`config.mk`:
```
export PLATFORM = asap7
export DESIGN_NAME = aim_instr_decoder_flat
export DESIGN_NICKNAME = d
export VERILOG_FILES = /design/src/rtl/aim_instr_decoder_pkg.sv /design/src/rtl/aim_instr_decoder_if.sv /design/src/rtl/aim_instr_decoder_field_extract.sv /design/src/rtl/aim_instr_decoder.sv /design/src/flat_wrapper.sv
export SDC_FILE = /design/constraint.sdc
export NUM_CORES = 1
export LEC_CHECK = 0
export BUFFER_PORTS_ARGS = -buffer_cell BUFx2_ASAP7_75t_R
export CAP_MARGIN = 40
export CORE_ASPECT_RATIO = 1.4
export CORE_UTILIZATION = 39
export CORNER = WC
export DETAILED_ROUTE_END_ITERATION = 6
export GPL_TIMING_DRIVEN = 0
export PLACE_DENSITY = 0.72
export SYNTH_ARGS = -nofsm -noshare
export SYNTH_HDL_FRONTEND = slang
export SYNTH_SLANG_ARGS = --single-unit
```
`constraint.sdc`:
```
# times in ps, capacitances in fF
create_clock -name clk -period 190 [get_ports clk]
set_clock_uncertainty 20 [all_clocks]
set_input_delay 0 -clock clk [delete_from_list [all_inputs] [get_ports clk]]
set_output_delay 0 -clock clk [all_outputs]
set_load 5 [all_outputs]
```
`src/rtl/aim_instr_decoder_pkg.sv`:
```
// aim_isa_pkg: AIM instruction field positions, default class codes and decoded field bundle
package aim_isa_pkg;
  localparam int CLASS_MSB = 31;
  localparam int CLASS_LSB = 28;
  localparam int OPC_MSB = 31;
  localparam int OPC_LSB = 26;
  localparam int TYPE_MSB = 27;
  localparam int TYPE_LSB = 24;
  localparam int SRC_MSB = 23;
  localparam int SRC_LSB = 16;
  localparam int DST_MSB = 15;
  localparam int DST_LSB = 8;
  localparam int IMM_MSB = 7;
  localparam int IMM_LSB = 0;
  localparam logic [3:0] AI_CLASS_DEF = 4'h1;
  localparam logic [3:0] GFX_CLASS_DEF = 4'h2;
  typedef struct packed {
    logic [5:0] opcode;
    logic [3:0] ai_type;
    logic [3:0] gfx_type;
    logic [7:0] src_reg;
    logic [7:0] dst_reg;
    logic [7:0] imm;
  } dec_fields_t;
endpackage

```
`src/rtl/aim_instr_decoder_if.sv`:
```
// aim_instr_decoder_if: fetch-to-decoder bus; illegal signal present only with AIM_DEC_ILLEGAL_EN
interface aim_instr_decoder_if;
  logic in_valid;
  logic [31:0] instr;
  logic out_valid;
  logic is_ai;
  logic is_graphics;
  logic [5:0] opcode;
  logic [3:0] ai_type;
  logic [3:0] gfx_type;
  logic [7:0] src_reg;
  logic [7:0] dst_reg;
  logic [7:0] imm;
`ifdef AIM_DEC_ILLEGAL_EN
  logic illegal;
  modport master (output in_valid, instr,
                  input out_valid, is_ai, is_graphics, opcode, ai_type, gfx_type, src_reg, dst_reg, imm, illegal);
  modport slave (input in_valid, instr,
                 output out_valid, is_ai, is_graphics, opcode, ai_type, gfx_type, src_reg, dst_reg, imm, illegal);
`else
  modport master (output in_valid, instr,
                  input out_valid, is_ai, is_graphics, opcode, ai_type, gfx_type, src_reg, dst_reg, imm);
  modport slave (input in_valid, instr,
                 output out_valid, is_ai, is_graphics, opcode, ai_type, gfx_type, src_reg, dst_reg, imm);
`endif
endinterface

```
`src/rtl/aim_instr_decoder_field_extract.sv`:
```
// aim_field_extract: combinational split of an AIM word into fields and class flags
module aim_field_extract
  import aim_isa_pkg::*;
#(
  parameter logic [3:0] AI_CLASS = AI_CLASS_DEF,
  parameter logic [3:0] GFX_CLASS = GFX_CLASS_DEF
) (
  input  logic [31:0] instr,
  output dec_fields_t fields,
  output logic        is_ai,
  output logic        is_graphics
);
  logic [3:0] cls;
  logic [3:0] typ;
  always_comb begin
    cls = instr[CLASS_MSB:CLASS_LSB];
    typ = instr[TYPE_MSB:TYPE_LSB];
    is_ai = cls == AI_CLASS;
    is_graphics = cls == GFX_CLASS;
    fields.opcode = instr[OPC_MSB:OPC_LSB];
    fields.ai_type = is_ai ? typ : '0;
    fields.gfx_type = is_graphics ? typ : '0;
    fields.src_reg = instr[SRC_MSB:SRC_LSB];
    fields.dst_reg = instr[DST_MSB:DST_LSB];
    fields.imm = instr[IMM_MSB:IMM_LSB];
  end
endmodule

```
`src/rtl/aim_instr_decoder.sv`:
```
// aim_instr_decoder: one-stage registered AIM decoder; AIM_DEC_ILLEGAL_EN adds the illegal flag
module aim_instr_decoder
  import aim_isa_pkg::*;
#(
  parameter logic [3:0] AI_CLASS = AI_CLASS_DEF,
  parameter logic [3:0] GFX_CLASS = GFX_CLASS_DEF
) (
  input logic clk,
  input logic rst_n,
  aim_instr_decoder_if.slave bus
);
  if (AI_CLASS == GFX_CLASS) begin : g_class_clash
    $error("aim_instr_decoder: AI_CLASS and GFX_CLASS must differ");
  end
  dec_fields_t fields;
  dec_fields_t fields_q;
  logic is_ai;
  logic is_graphics;
  logic valid_q;
  logic is_ai_q;
  logic is_graphics_q;
  aim_field_extract #(.AI_CLASS(AI_CLASS), .GFX_CLASS(GFX_CLASS)) u_extract (
    .instr(bus.instr),
    .fields(fields),
    .is_ai(is_ai),
    .is_graphics(is_graphics)
  );
  // Fields hold across idle cycles; only the valid flag drops.
  always_ff @(posedge clk or negedge rst_n) begin
    if (!rst_n) begin
      valid_q <= 1'b0;
      is_ai_q <= 1'b0;
      is_graphics_q <= 1'b0;
      fields_q <= '0;
    end else begin
      valid_q <= bus.in_valid;
      if (bus.in_valid) begin
        is_ai_q <= is_ai;
        is_graphics_q <= is_graphics;
        fields_q <= fields;
      end
    end
  end
`ifdef AIM_DEC_ILLEGAL_EN
  logic illegal_q;
  always_ff @(posedge clk or negedge rst_n) begin
    if (!rst_n) illegal_q <= 1'b0;
    else illegal_q <= bus.in_valid && !is_ai && !is_graphics;
  end
  assign bus.illegal = illegal_q;
`endif
  assign bus.out_valid = valid_q;
  assign bus.is_ai = is_ai_q;
  assign bus.is_graphics = is_graphics_q;
  assign bus.opcode = fields_q.opcode;
  assign bus.ai_type = fields_q.ai_type;
  assign bus.gfx_type = fields_q.gfx_type;
  assign bus.src_reg = fields_q.src_reg;
  assign bus.dst_reg = fields_q.dst_reg;
  assign bus.imm = fields_q.imm;
endmodule

```
`src/flat_wrapper.sv`:
```
// flat-port wrapper written by rule: the top's interface ports become plain ports
module aim_instr_decoder_flat import aim_isa_pkg::*;
#(
  parameter logic [3:0] AI_CLASS = AI_CLASS_DEF,
  parameter logic [3:0] GFX_CLASS = GFX_CLASS_DEF
)
  (clk, rst_n, bus_in_valid, bus_instr, bus_out_valid, bus_is_ai, bus_is_graphics, bus_opcode, bus_ai_type, bus_gfx_type, bus_src_reg, bus_dst_reg, bus_imm);
  aim_instr_decoder_if bus_i ();
  input logic clk;
  input logic rst_n;
  input wire logic [$bits(bus_i.in_valid)-1:0] bus_in_valid;
  input wire logic [$bits(bus_i.instr)-1:0] bus_instr;
  output wire logic [$bits(bus_i.out_valid)-1:0] bus_out_valid;
  output wire logic [$bits(bus_i.is_ai)-1:0] bus_is_ai;
  output wire logic [$bits(bus_i.is_graphics)-1:0] bus_is_graphics;
  output wire logic [$bits(bus_i.opcode)-1:0] bus_opcode;
  output wire logic [$bits(bus_i.ai_type)-1:0] bus_ai_type;
  output wire logic [$bits(bus_i.gfx_type)-1:0] bus_gfx_type;
  output wire logic [$bits(bus_i.src_reg)-1:0] bus_src_reg;
  output wire logic [$bits(bus_i.dst_reg)-1:0] bus_dst_reg;
  output wire logic [$bits(bus_i.imm)-1:0] bus_imm;
  assign bus_i.in_valid = bus_in_valid;
  assign bus_i.instr = bus_instr;
  assign bus_out_valid = bus_i.out_valid;
  assign bus_is_ai = bus_i.is_ai;
  assign bus_is_graphics = bus_i.is_graphics;
  assign bus_opcode = bus_i.opcode;
  assign bus_ai_type = bus_i.ai_type;
  assign bus_gfx_type = bus_i.gfx_type;
  assign bus_src_reg = bus_i.src_reg;
  assign bus_dst_reg = bus_i.dst_reg;
  assign bus_imm = bus_i.imm;
  aim_instr_decoder #(.AI_CLASS(AI_CLASS), .GFX_CLASS(GFX_CLASS)) u_core (.clk(clk), .rst_n(rst_n), .bus(bus_i));
endmodule
```
======== Yosys cells after proc, flatten, opt, wreduce, memory -nomap -nowiden ========
Index checks and enable logic that the tools add are counted.
cells by class
  equality and inequality tests ........... 2
  muxes and demuxes ....................... 2
operator list
  kind                count
  $mux 4              2
  $eq 4x1->1 const B  1
  $eq 4x2->1 const B  1
storage, ports and cells
  word-level logic and storage cells ...... 13
  flip-flop bits (word level) ............. 41
  input port bits ......................... 35
  output and inout port bits .............. 41

======== Logic depth before layout (Yosys ltp) ========
Gate-level depths: netlist (run 1).
  depth in word-level cells ............... 2
  gate-level depth with buffers ........... 4
  mapped depth without buffers ............ 3

======== Modules after synthesis ========
Synthesis (run 1) repeated with hierarchy kept, for this count alone.
unflattened totals
  cell total of the unflattened synthesis .. 216
  area total of the unflattened synthesis .. 30.341 um^2
by module, submodules not included
  module             instances  area an instance (um^2)  cells an instance
  aim_instr_decoder  1          26.783                   173
  aim_field_extract  1          3.558                    43

======== Worst setup path after synthesis (run 1) ========
Ideal clock, no wire load.
  path kind ............................... register to register
  start ................................... register, netlist name u_core.bus.imm[1]
  end ..................................... register u_core.fields_q (netlist bit u_core.bus.imm[1])
  path buffers ............................ 0
  period minus slack after synthesis ...... 224.6 ps
  data required time ...................... 135.7 ps
  setup slack ............................. -34.6 ps
  arrival ................................. 170.2 ps
  stages on the path, launching flop included .. 3
  cells stage by stage .................... DFFASRHQNx1 INVx1 AO21x2
RTL lines
  item                  line                     RTL
  to (signal assigned)  aim_instr_decoder.sv:40  fields_q <= fields;
  to (decl)             aim_instr_decoder.sv:16  dec_fields_t fields_q;

======== Worst setup path after layout (run 1) ========
  start ................................... register u_core.fields_q (netlist bit u_core.bus.gfx_type[3])
  end ..................................... output bus_gfx_type[3]
RTL lines
  item       line                RTL
  to (decl)  flat_wrapper.sv:18  output wire logic [$bits(bus_i.gfx_type)-1:0] bus_gfx_type;
No word-level cell between the ends.

==> flow_summary.ini, run 1 <==
[run_status]
outcome = finished with violations
failed_checks = negative hold slack, negative setup slack

[cts]
clk_pin_slew_ps = 55
cts_sinks = 41
htreeDepth = 2
cts_root_buffer = BUFx2
cts.path.max_buffers = 2
cts_tree = done
numCtsBuffers = 5
worstSkewPairLatency_ps = 79

[cells_and_area]
regArea_sq_um = 15.54
final_net_count = 460
multi_input_area_sq_um = 7.363
diodes = 0
layout_common_cells = BUFx2, BUFx3, DFFASRHQNx1, TIEHIx1, BUFx6f
drive_gt1_share_pct = 66.59
n_fill_cell = 309
final_common_cell = BUFx2
area_growth_pct = 86.95
stdcell_count = 495

[timing]
finalHoldViolations = 4
whs_ps = -2.389
min_period_ps = 269.0
period_share_pct = 141.6
rsz0062_at_grt = true
fmax_ghz = 3.717
setup_ws_ps = -79.02
finalMaxSlewViolations = 0
setup_violations = 81
maxSlewHeadroom_pct = 13.96
worst_pin_slew_ps = 275.3

[routing]
routed_via_density = 4.986
antenna_left = 0
first_pass_iters = 4
wire_per_inst_um = 1.444
vias = 2468
drt_iter0_drc = 15
totalWireLength_um = 715
drc = 0

[critical_path]
worst_path_largest_cell_delay_ps = 110
path_max_fanout = 2
path_cells = INVx1, BUFx3
endpoint_kind = output port
arrival_ps = 249
crit_slowest_cell = DFFASRHQNx1
critPathLaunchType = flop
r2r-end = u_core.bus.imm[2]$_DFFE_PN0P_
worstSetupPathType = flop to output port
r2r_setup_slack_ps = -45
r2r_cells = 3
r2r-start = u_core.bus.imm[2]$_DFFE_PN0P_
required_ps = 170

[floorplanning]
core_sq_um = 64.81
fp.dieW_um = 8.919
dieArea_sq_um = 104.2
rows = 35
pin_count = 76
fp.dieH_um = 11.69
initial_utilization_pct = 40.34

[hold_path]
hp-start = bus_instr[28]
min_path_type = input pin to flop
min_to = u_core.bus.gfx_type[0]$_DFFE_PN0P_
hold_path_depth = 5

[yosys]
yosysUniqueCellTypes = 17
syn-cell-area_sq_um = 26.14
ys_seq_area_share_pct = 59.45
syn_inst = 170
yosysTopAreaCell = DFFASRHQNx1
synth_seq_cells = 41
synth_area_leaders = DFFASRHQNx1, AND2x2, AO21x1
ys_warn_count = 1
synth_top_area_share_pct = 59.45
avgSynthCellArea_sq_um = 0.1538

[power_and_ir_drop]
switching_share_pct = 33.14
ir_drop_v = 0.003049
p_leak_uw = 0.5737
seqPwrFrac_pct = 38.6
p_int_uw = 298.9
pwr-share-clk_pct = 21.7
p_sw_uw = 148.5
pwr-share-comb_pct = 39.7
p_per_area_nw_per_um2 = 9167

[grt]
grt_pass1_vias = 2616
grt_pass1_wl_um = 1161
grt_max_degree = 42
grtUsageTotal_pct = 8.850
grt-ovfl-total = 0

[place]
dp.cells = 355
dp_hpwl_um = 398.8
place_ws_ps = -32.09
place_congestion = 0.5192
portBuffers = 75

[job]
cap_violations = 0
[timing repair]
item,in CTS,in global routing
hold endpoints to repair,82,8
gates resized for setup,123,25
setup endpoints to repair,48,81
gates cloned,0,0
setup buffers,28,23
pin swaps,1,10
hold buffers,97,4
[stage by stage]
step	cell area [sq um]	utilization (%)	setup TNS (ps)	power, uW
global route	48.87	75.41	-4246	463.9
global placement	35.79	55.23	-663.8	287.7
finish	48.87	75.41	-3580	448.0
floorplan	28.29	-	-450.8	251.8
detailed placement	35.79	55.23	-716.3	288.5
CTS	48.10	74.22	-3417	443.9
[power groups by stage]
stage / clock, uW / combinational, uW / sequential (uW)
3_5_place_dp: 0 / 111 / 177
2_1_floorplan: 0 / 75.2 / 177
6_report: 97.3 / 178 / 173
5_1_grt: 105 / 186 / 173
3_3_place_gp: 0 / 111 / 177
4_1_cts: 99.0 / 172 / 173
[cells by family after synthesis]
group	count (synthesis)	synth area share (%)
AO/OA/AOI/OAI	40	15.73
other	1	0.1673
buffers and inverters	52	12.44
AND/OR/NAND/NOR	36	12.21
flip-flops	41	59.45
[worst max-delay path: cells and delay by family, from the launching register on]
family / cells / cell delay (ps)
flops: 1 / 110
buf+inv: 2 / 60
[Yosys cell counts]
cell type and instances:
BUFx3 2, DFFASRHQNx1 41, INVx4 1, TIEHIx1 1, NAND2x1 5, OAI22x1 8, AO21x1 26, BUFx12f 2
OA21x2 1, OR4x2 1, AND2x2 29, AO21x2 1, OAI21x1 2, OR4x1 1, AOI21x1 2, INVx1 43
BUFx6f 4
[final cells by class]
| type | instances | area share (%) |
|---|---|---|
| multi-input cells | 76 | 15.07 |
| well taps | 70 | 4.177 |
| clock buffers | 7 | 1.253 |
| tie cells | 41 | 3.669 |
| plain buffers | 8 | 2.625 |
| flip-flops and latches | 41 | 31.80 |
| inverters | 44 | 4.833 |
| repair buffers | 208 | 36.58 |
[routing by layer]
layer / vias to the layer above / track usage, % / wire [um]
M3: 141 / 20.25 / 390
M2: 1295 / 15.67 / 219
M6: 0 / 0 / 0
M4: 56 / 2.946 / 53
M5: 0 / 4.010 / 52
M7: - / 0 / 0
M1: 976 / - / -
[how the worst max path moves through the flow]
stage	from	end	slack [ps]	depth (start not counted)
2_1_floorplan	u_core.bus.imm[1]$_DFFE_PN0P_	u_core.bus.imm[1]$_DFFE_PN0P_	-19	2
3_3_place_gp	bus_in_valid	u_core.bus.gfx_type[3]$_DFFE_PN0P_	-30	4
3_5_place_dp	bus_in_valid	u_core.bus.ai_type[3]$_DFFE_PN0P_	-32	4
4_1_cts	u_core.bus.opcode[1]$_DFFE_PN0P_	bus_opcode[1]	-81	2
5_1_grt	u_core.bus.ai_type[2]$_DFFE_PN0P_	bus_ai_type[2]	-89	2
6_report	u_core.bus.gfx_type[3]$_DFFE_PN0P_	bus_gfx_type[3]	-79	2
No activity file was read; power rests on OpenSTA's default activity.
==> run 2, diff against run 1 <==
--- a/config.mk
+++ b/config.mk
@@ -13,6 +13,7 @@
 export DETAILED_ROUTE_END_ITERATION = 6
 export GPL_TIMING_DRIVEN = 0
 export PLACE_DENSITY = 0.72
+export REMOVE_ABC_BUFFERS = 1
 export SYNTH_ARGS = -nofsm -noshare
 export SYNTH_HDL_FRONTEND = slang
 export SYNTH_SLANG_ARGS = --single-unit
==> run 2 against run 1 <==
- critical path type unchanged
- the run still ends with negative hold slack, negative setup slack unresolved
- register-to-register slack lost 4 ps
- global-route usage is 0.40 points lower
- combinational power is 11% lower
- highest routed layer unchanged
==> flow_summary.ini, run 2 (synthesis gave the netlist of run 1 again) <==
[cells_and_area]
diodes = 0
final_net_count = 455
layout_common_cells = BUFx2, BUFx3, INVx1, DFFASRHQNx1, TIEHIx1
area_growth_pct = 75.35
stdcell_count = 490
drive_gt1_share_pct = 59.76
post-route-util_pct = 70.73
final_common_cell = BUFx2

[timing]
finalMaxSlewViolations = 0
worst_pin_slew_ps = 128.7
setup_ws_ps = -78.96
min_period_ps = 269.0
whs_ps = -3.431
maxSlewHeadroom_pct = 59.77
finalHoldViolations = 4
fmax_ghz = 3.718
period_share_pct = 141.6
setup_violations = 76
rsz0062_at_grt = true

[grt]
grt-ovfl-total = 0
grt_pass1_vias = 2526
grtUsageTotal_pct = 8.452
grt_max_degree = 42
grt_pass1_wl_um = 1120

[floorplanning]
fp.dieW_um = 8.919
rows = 35
pin_count = 76
core_sq_um = 64.81
initial_utilization_pct = 40.34
fp.dieH_um = 11.69
dieArea_sq_um = 104.2

[cts]
clk_pin_slew_ps = 56
cts_root_buffer = BUFx2
htreeDepth = 2
worstSkewPairLatency_ps = 80
cts.path.max_buffers = 2
numCtsBuffers = 5
cts_tree = done
cts_sinks = 41

[routing]
vias = 2429
drc = 0
first_pass_iters = 3
drt_iter0_drc = 41
routed_via_density = 4.957
antenna_left = 0
wire_per_inst_um = 1.390
totalWireLength_um = 681

[power_and_ir_drop]
ir_drop_v = 0.002828
p_leak_uw = 0.4949
p_per_area_nw_per_um2 = 9297

[place]
portBuffers = 75
dp.cells = 347
dp_hpwl_um = 357.8
place_ws_ps = -203.0
place_congestion = 0.5367

[hold_path]
hold_path_depth = 5
min_path_type = input pin to flop
hp-start = bus_instr[31]

[critical_path]
arrival_ps = 249
path_cells = INVx1, BUFx3
startpoint = u_core.bus.gfx_type[0]$_DFFE_PN0P_
path_buf_inv = 2
r2r_cells = 4
endpoint_kind = output port
worstSetupPathType = flop to output port
critPathLaunchType = flop
path_max_fanout = 2
crit_cells = 2
r2r-start = u_core.bus.src_reg[7]$_DFFE_PN0P_
critical_path.top_delay_family = flip-flops
crit_slowest_cell = DFFASRHQNx1
worst_path_largest_cell_delay_ps = 106
required_ps = 170

[job]
cap_violations = 0

[run_status]
outcome = finished with violations
failed_checks = negative hold slack, negative setup slack
==> run 2: changes by cell type in the layout (fill, tap and decap cells not counted), moves of 2 or more <==
cell and change:
BUFx12f -2, BUFx2 +2, BUFx3 +25, BUFx6f -31, INVx1 +27, INVx2 -27
==> run 2: layout make-up <==
| class | count | area (sq um) |
|---|---|---|
| tie | 41 | 1.793 |
| sequential | 41 | 15.54 |
| fill | 324 | 18.97 |
| timing repair buffer | 211 | 16.55 |
| tap | 70 | 2.041 |
| clock buffer | 7 | 0.6124 |
| inverter | 44 | 1.997 |
| multi-input combinational | 76 | 7.305 |
==> run 2: tightest hold or removal path, delay by kind of cell <==
kind,cells,cell delay [ps]
and+or+nand+nor,1,42
AOI/OAI and AO/OA,1,18
buffers and inverters,3,68
==> run 2: power breakdown <==
group / switching (uW) / internal (uW) / leakage [uW]
logic: 77.9 / 79.4 / 0.393
clock network: 59.7 / 38.9 / 0.00896
registers: 5.31 / 164 / 0.0931
total: 143 / 283 / 0.495
==> run 2: timing repair <==
action                                  CTS  global route
cloned                                    0             0
hold endpoints to repair                 82             7
endpoints found under the setup margin   81            78
hold buffers                            101             3
setup buffers                            24            21
==> run 2: layer usage <==
metal,up-vias,track usage (%),part of all wire [%],wire length [um]
M1,966,-,-,-
M2,1280,14.87,31,211
M3,135,19.26,53,364
M4,48,3.309,9.0,61
M5,0,3.564,6.3,43
M6,0,0,0,0
M7,-,0,0,0
==> run 2: per-stage QoR <==
step	setup TNS, ps	hold WS, ps	area [sq um]	total power (uW)
after global routing	-4366	-7.715	45.84	441.6
after detailed placement	-5719	21.00	34.12	279.5
final	-3607	-3.431	45.84	426.2
after CTS	-3479	-23.32	44.92	422.1
after floorplan	-858.3	-48.25	26.61	240.3
after global placement	-5798	20.93	34.12	278.9
==> run 2: worst paths after layout <==
path                                                 endpoint  slack (ps)
hold reg to reg            u_core.bus.is_graphics$_DFFE_PN0P_          81
setup / recovery                              bus_gfx_type[0]         -79
max in group asynchronous   u_core.bus.src_reg[5]$_DFFE_PN0P_          92
min in group asynchronous  u_core.bus.gfx_type[1]$_DFFE_PN0P_          13
setup reg to reg            u_core.bus.src_reg[7]$_DFFE_PN0P_         -49
hold / removal             u_core.bus.is_graphics$_DFFE_PN0P_          -3
==> run 3, diff against run 2 <==
--- a/config.mk
+++ b/config.mk
@@ -5,8 +5,9 @@
 export SDC_FILE = /design/constraint.sdc
 export NUM_CORES = 1
 export LEC_CHECK = 0
+export ABC_AREA = 1
 export BUFFER_PORTS_ARGS = -buffer_cell BUFx2_ASAP7_75t_R
-export CAP_MARGIN = 40
+export CAP_MARGIN = 20
 export CORE_ASPECT_RATIO = 1.4
 export CORE_UTILIZATION = 39
 export CORNER = WC
@@ -14,6 +15,7 @@
 export GPL_TIMING_DRIVEN = 0
 export PLACE_DENSITY = 0.72
 export REMOVE_ABC_BUFFERS = 1
+export SKIP_CTS_REPAIR_TIMING = 1
 export SYNTH_ARGS = -nofsm -noshare
 export SYNTH_HDL_FRONTEND = slang
 export SYNTH_SLANG_ARGS = --single-unit
==> run 3 against run 2 <==
- the flow still finishes with violations (negative hold slack, negative setup slack)
- sequential share of layout area shrank 0.99 points
- via count grew 2.2%
- clock power grew 23%
- count of clock-buffer cells in the layout grew 1
- sequential power is essentially flat
- global-route usage shrank 2.6 points
- area after synthesis shrank 0.17%
- worst setup slack lost 0.13 ps
- maximum frequency is essentially flat
==> flow_summary.ini, run 3 <==
[run_status]
outcome = finished with violations
failed_checks = negative hold slack, negative setup slack

[power_and_ir_drop]
pwr-share-clk_pct = 26.9
switching_share_pct = 32.96
power_uw = 450.2
pwr-share-comb_pct = 35.0
ir_drop_v = 0.003147
p_sw_uw = 148.4
p_leak_uw = 0.5057
p_int_uw = 301.3
seqPwrFrac_pct = 38.1
p_per_area_nw_per_um2 = 9534

[yosys]
ys_seq_area_share_pct = 59.55
ys_warn_count = 1
yosysMostFrequentCell = INVx1
synth_top_area_share_pct = 59.55
synth_area_leaders = DFFASRHQNx1, NOR2x1, AO21x1
syn_inst = 178
avgSynthCellArea_sq_um = 0.1466
syn-cell-area_sq_um = 26.10
postSynth.asyncResetShare_pct = 100.0
synth_ff_type = DFFASRHQNx1
netlist_top_cells_count = INVx1, DFFASRHQNx1, NOR2x1, AO21x1
yosysTopAreaCell = DFFASRHQNx1
synth_seq_cells = 41
yosysUniqueCellTypes = 13

[cells_and_area]
fin_area_sq_um = 47.22
area_growth_pct = 80.95
post-route-util_pct = 72.87
diodes = 0
final_common_cell = BUFx2
layout_common_cells = BUFx2, BUFx3, INVx1, DFFASRHQNx1, TIEHIx1
final_net_count = 465
drive_gt1_share_pct = 52.90

[routing]
totalWireLength_um = 653
routed_via_density = 4.954
drc = 0
vias = 2482
wire_per_inst_um = 1.303
first_pass_iters = 3
antenna_left = 0
drt_iter0_drc = 24

[critical_path]
path_max_fanout = 2
critical_path.top_delay_family = flip-flops
r2r-start = u_core.bus.src_reg[0]$_DFFE_PN0P_
required_ps = 170
r2r_setup_slack_ps = -41
critPathLaunchType = flop
endpoint_kind = output port
path_cells = INVx1, BUFx3
path_buf_inv = 2
worst_path_largest_cell_delay_ps = 109
worstSetupPathType = flop to output port
arrival_ps = 249
r2r-end = u_core.bus.src_reg[0]$_DFFE_PN0P_
crit_slowest_cell = DFFASRHQNx1
r2r_cells = 3

[place]
place_congestion = 0.5327
portBuffers = 75
dp_hpwl_um = 368.8
placed_area_sq_um = 35.28

[grt]
grt_pass1_wl_um = 786
grt_max_degree = 42
grt-ovfl-total = 0
grtUsageTotal_pct = 5.898
grt_pass1_vias = 1865

[floorplanning]
pin_count = 76
fp.dieW_um = 8.913
fp.dieH_um = 11.68
initial_utilization_pct = 40.27
dieArea_sq_um = 104.1
core_sq_um = 64.81
rows = 35

[hold_path]
hp-start = bus_instr[17]
min_path_type = input pin to flop
min_to = u_core.bus.src_reg[1]$_DFFE_PN0P_
hold_path_depth = 4

[cts]
worstSkewPairLatency_ps = 78
htreeDepth = 2
clk_pin_slew_ps = 57
cts_root_buffer = BUFx2
cts_sinks = 41
cts_tree = done
numCtsBuffers = 5
cts.path.max_buffers = 2

[timing]
setup_ws_ps = -79.09
fmax_ghz = 3.716
worst_pin_slew_ps = 273.3
maxSlewHeadroom_pct = 14.60
finalHoldViolations = 19
setup_violations = 81
rsz0062_at_grt = true
whs_ps = -28.05
period_share_pct = 141.6
min_period_ps = 269.1
finalMaxSlewViolations = 0

[job]
cap_violations = 0
run 3: area by class of cell:
type                            instances  area [sq um]
Tap cell                               70         2.041
Multi-Input combinational cell         81         7.757
Sequential cell                        41         15.54
Inverter                               48         2.158
Fill cell                             314         17.58
Timing Repair Buffer                  212         17.09
Tie cell                               41         1.793
Clock buffer                            8        0.8456
run 3: worst max path at each step:
| stage | from | to | slack [ps] | cells after the start |
|---|---|---|---|---|
| 4_1_cts | u_core.bus.gfx_type[2]$_DFFE_PN0P_ | bus_gfx_type[2] | -91 | 2 |
| 2_1_floorplan | u_core.bus.ai_type[0]$_DFFE_PN0P_ | u_core.bus.ai_type[0]$_DFFE_PN0P_ | -39 | 3 |
| 5_1_grt | u_core.bus.gfx_type[3]$_DFFE_PN0P_ | bus_gfx_type[3] | -91 | 2 |
| 3_5_place_dp | bus_in_valid | u_core.bus.gfx_type[2]$_DFFE_PN0P_ | -51 | 5 |
| 6_report | u_core.bus.gfx_type[3]$_DFFE_PN0P_ | bus_gfx_type[3] | -79 | 2 |
| 3_3_place_gp | bus_in_valid | u_core.bus.gfx_type[2]$_DFFE_PN0P_ | -229 | 4 |
run 3: kinds of logic (layout without fill, tap and decap cells):
family | after synthesis | count (layout) | share of synthesized area, %
DFF | 41 | 41 | 59.55
and+or+nand+nor | 41 | 41 | 14.30
AOI/OAI and AO/OA | 40 | 40 | 14.97
other | 1 | 41 | 0.1676
buffers and inverters | 55 | 268 | 11.01
run 3: tightest hold or removal path, cell delays in order:
cell,delay [ps]
BUFx2,23
BUFx2,26
BUFx2,26
AO21x1,29
run 3: per-stage QoR:
stage / TNS (ps) / hold WS (ps) / cells / setup slack, ps
floorplan: -217.0 / -48.25 / 211 / -38.86
global placement: -7453 / 14.69 / 356 / -229.1
detailed placement: -625.9 / 15.01 / 358 / -50.75
CTS: -3679 / -85.09 / 366 / -90.81
global route: -4719 / -32.96 / 501 / -90.88
finish: -4073 / -28.05 / 501 / -79.09
run 3: per-layer routing:
metal / part of all wire, % / GRT usage, % / routed length, um / up-vias
M7: 0 / 0 / 0 / -
M6: 0 / 0 / 0 / 0
M5: 5.7 / 3.645 / 37 / 0
M4: 7.7 / 3.027 / 50 / 49
M3: 55 / 11.76 / 356 / 138
M2: 32 / 10.70 / 209 / 1309
M1: - / - / - / 986
run 3: power by group through the flow:
stage	combinational, uW	sequential, uW	clock (uW)
floorplan	60.7	176	0
detailed placement	103	177	0
finish	157	171	121
global route	165	172	128
global placement	101	177	0
CTS	103	173	125
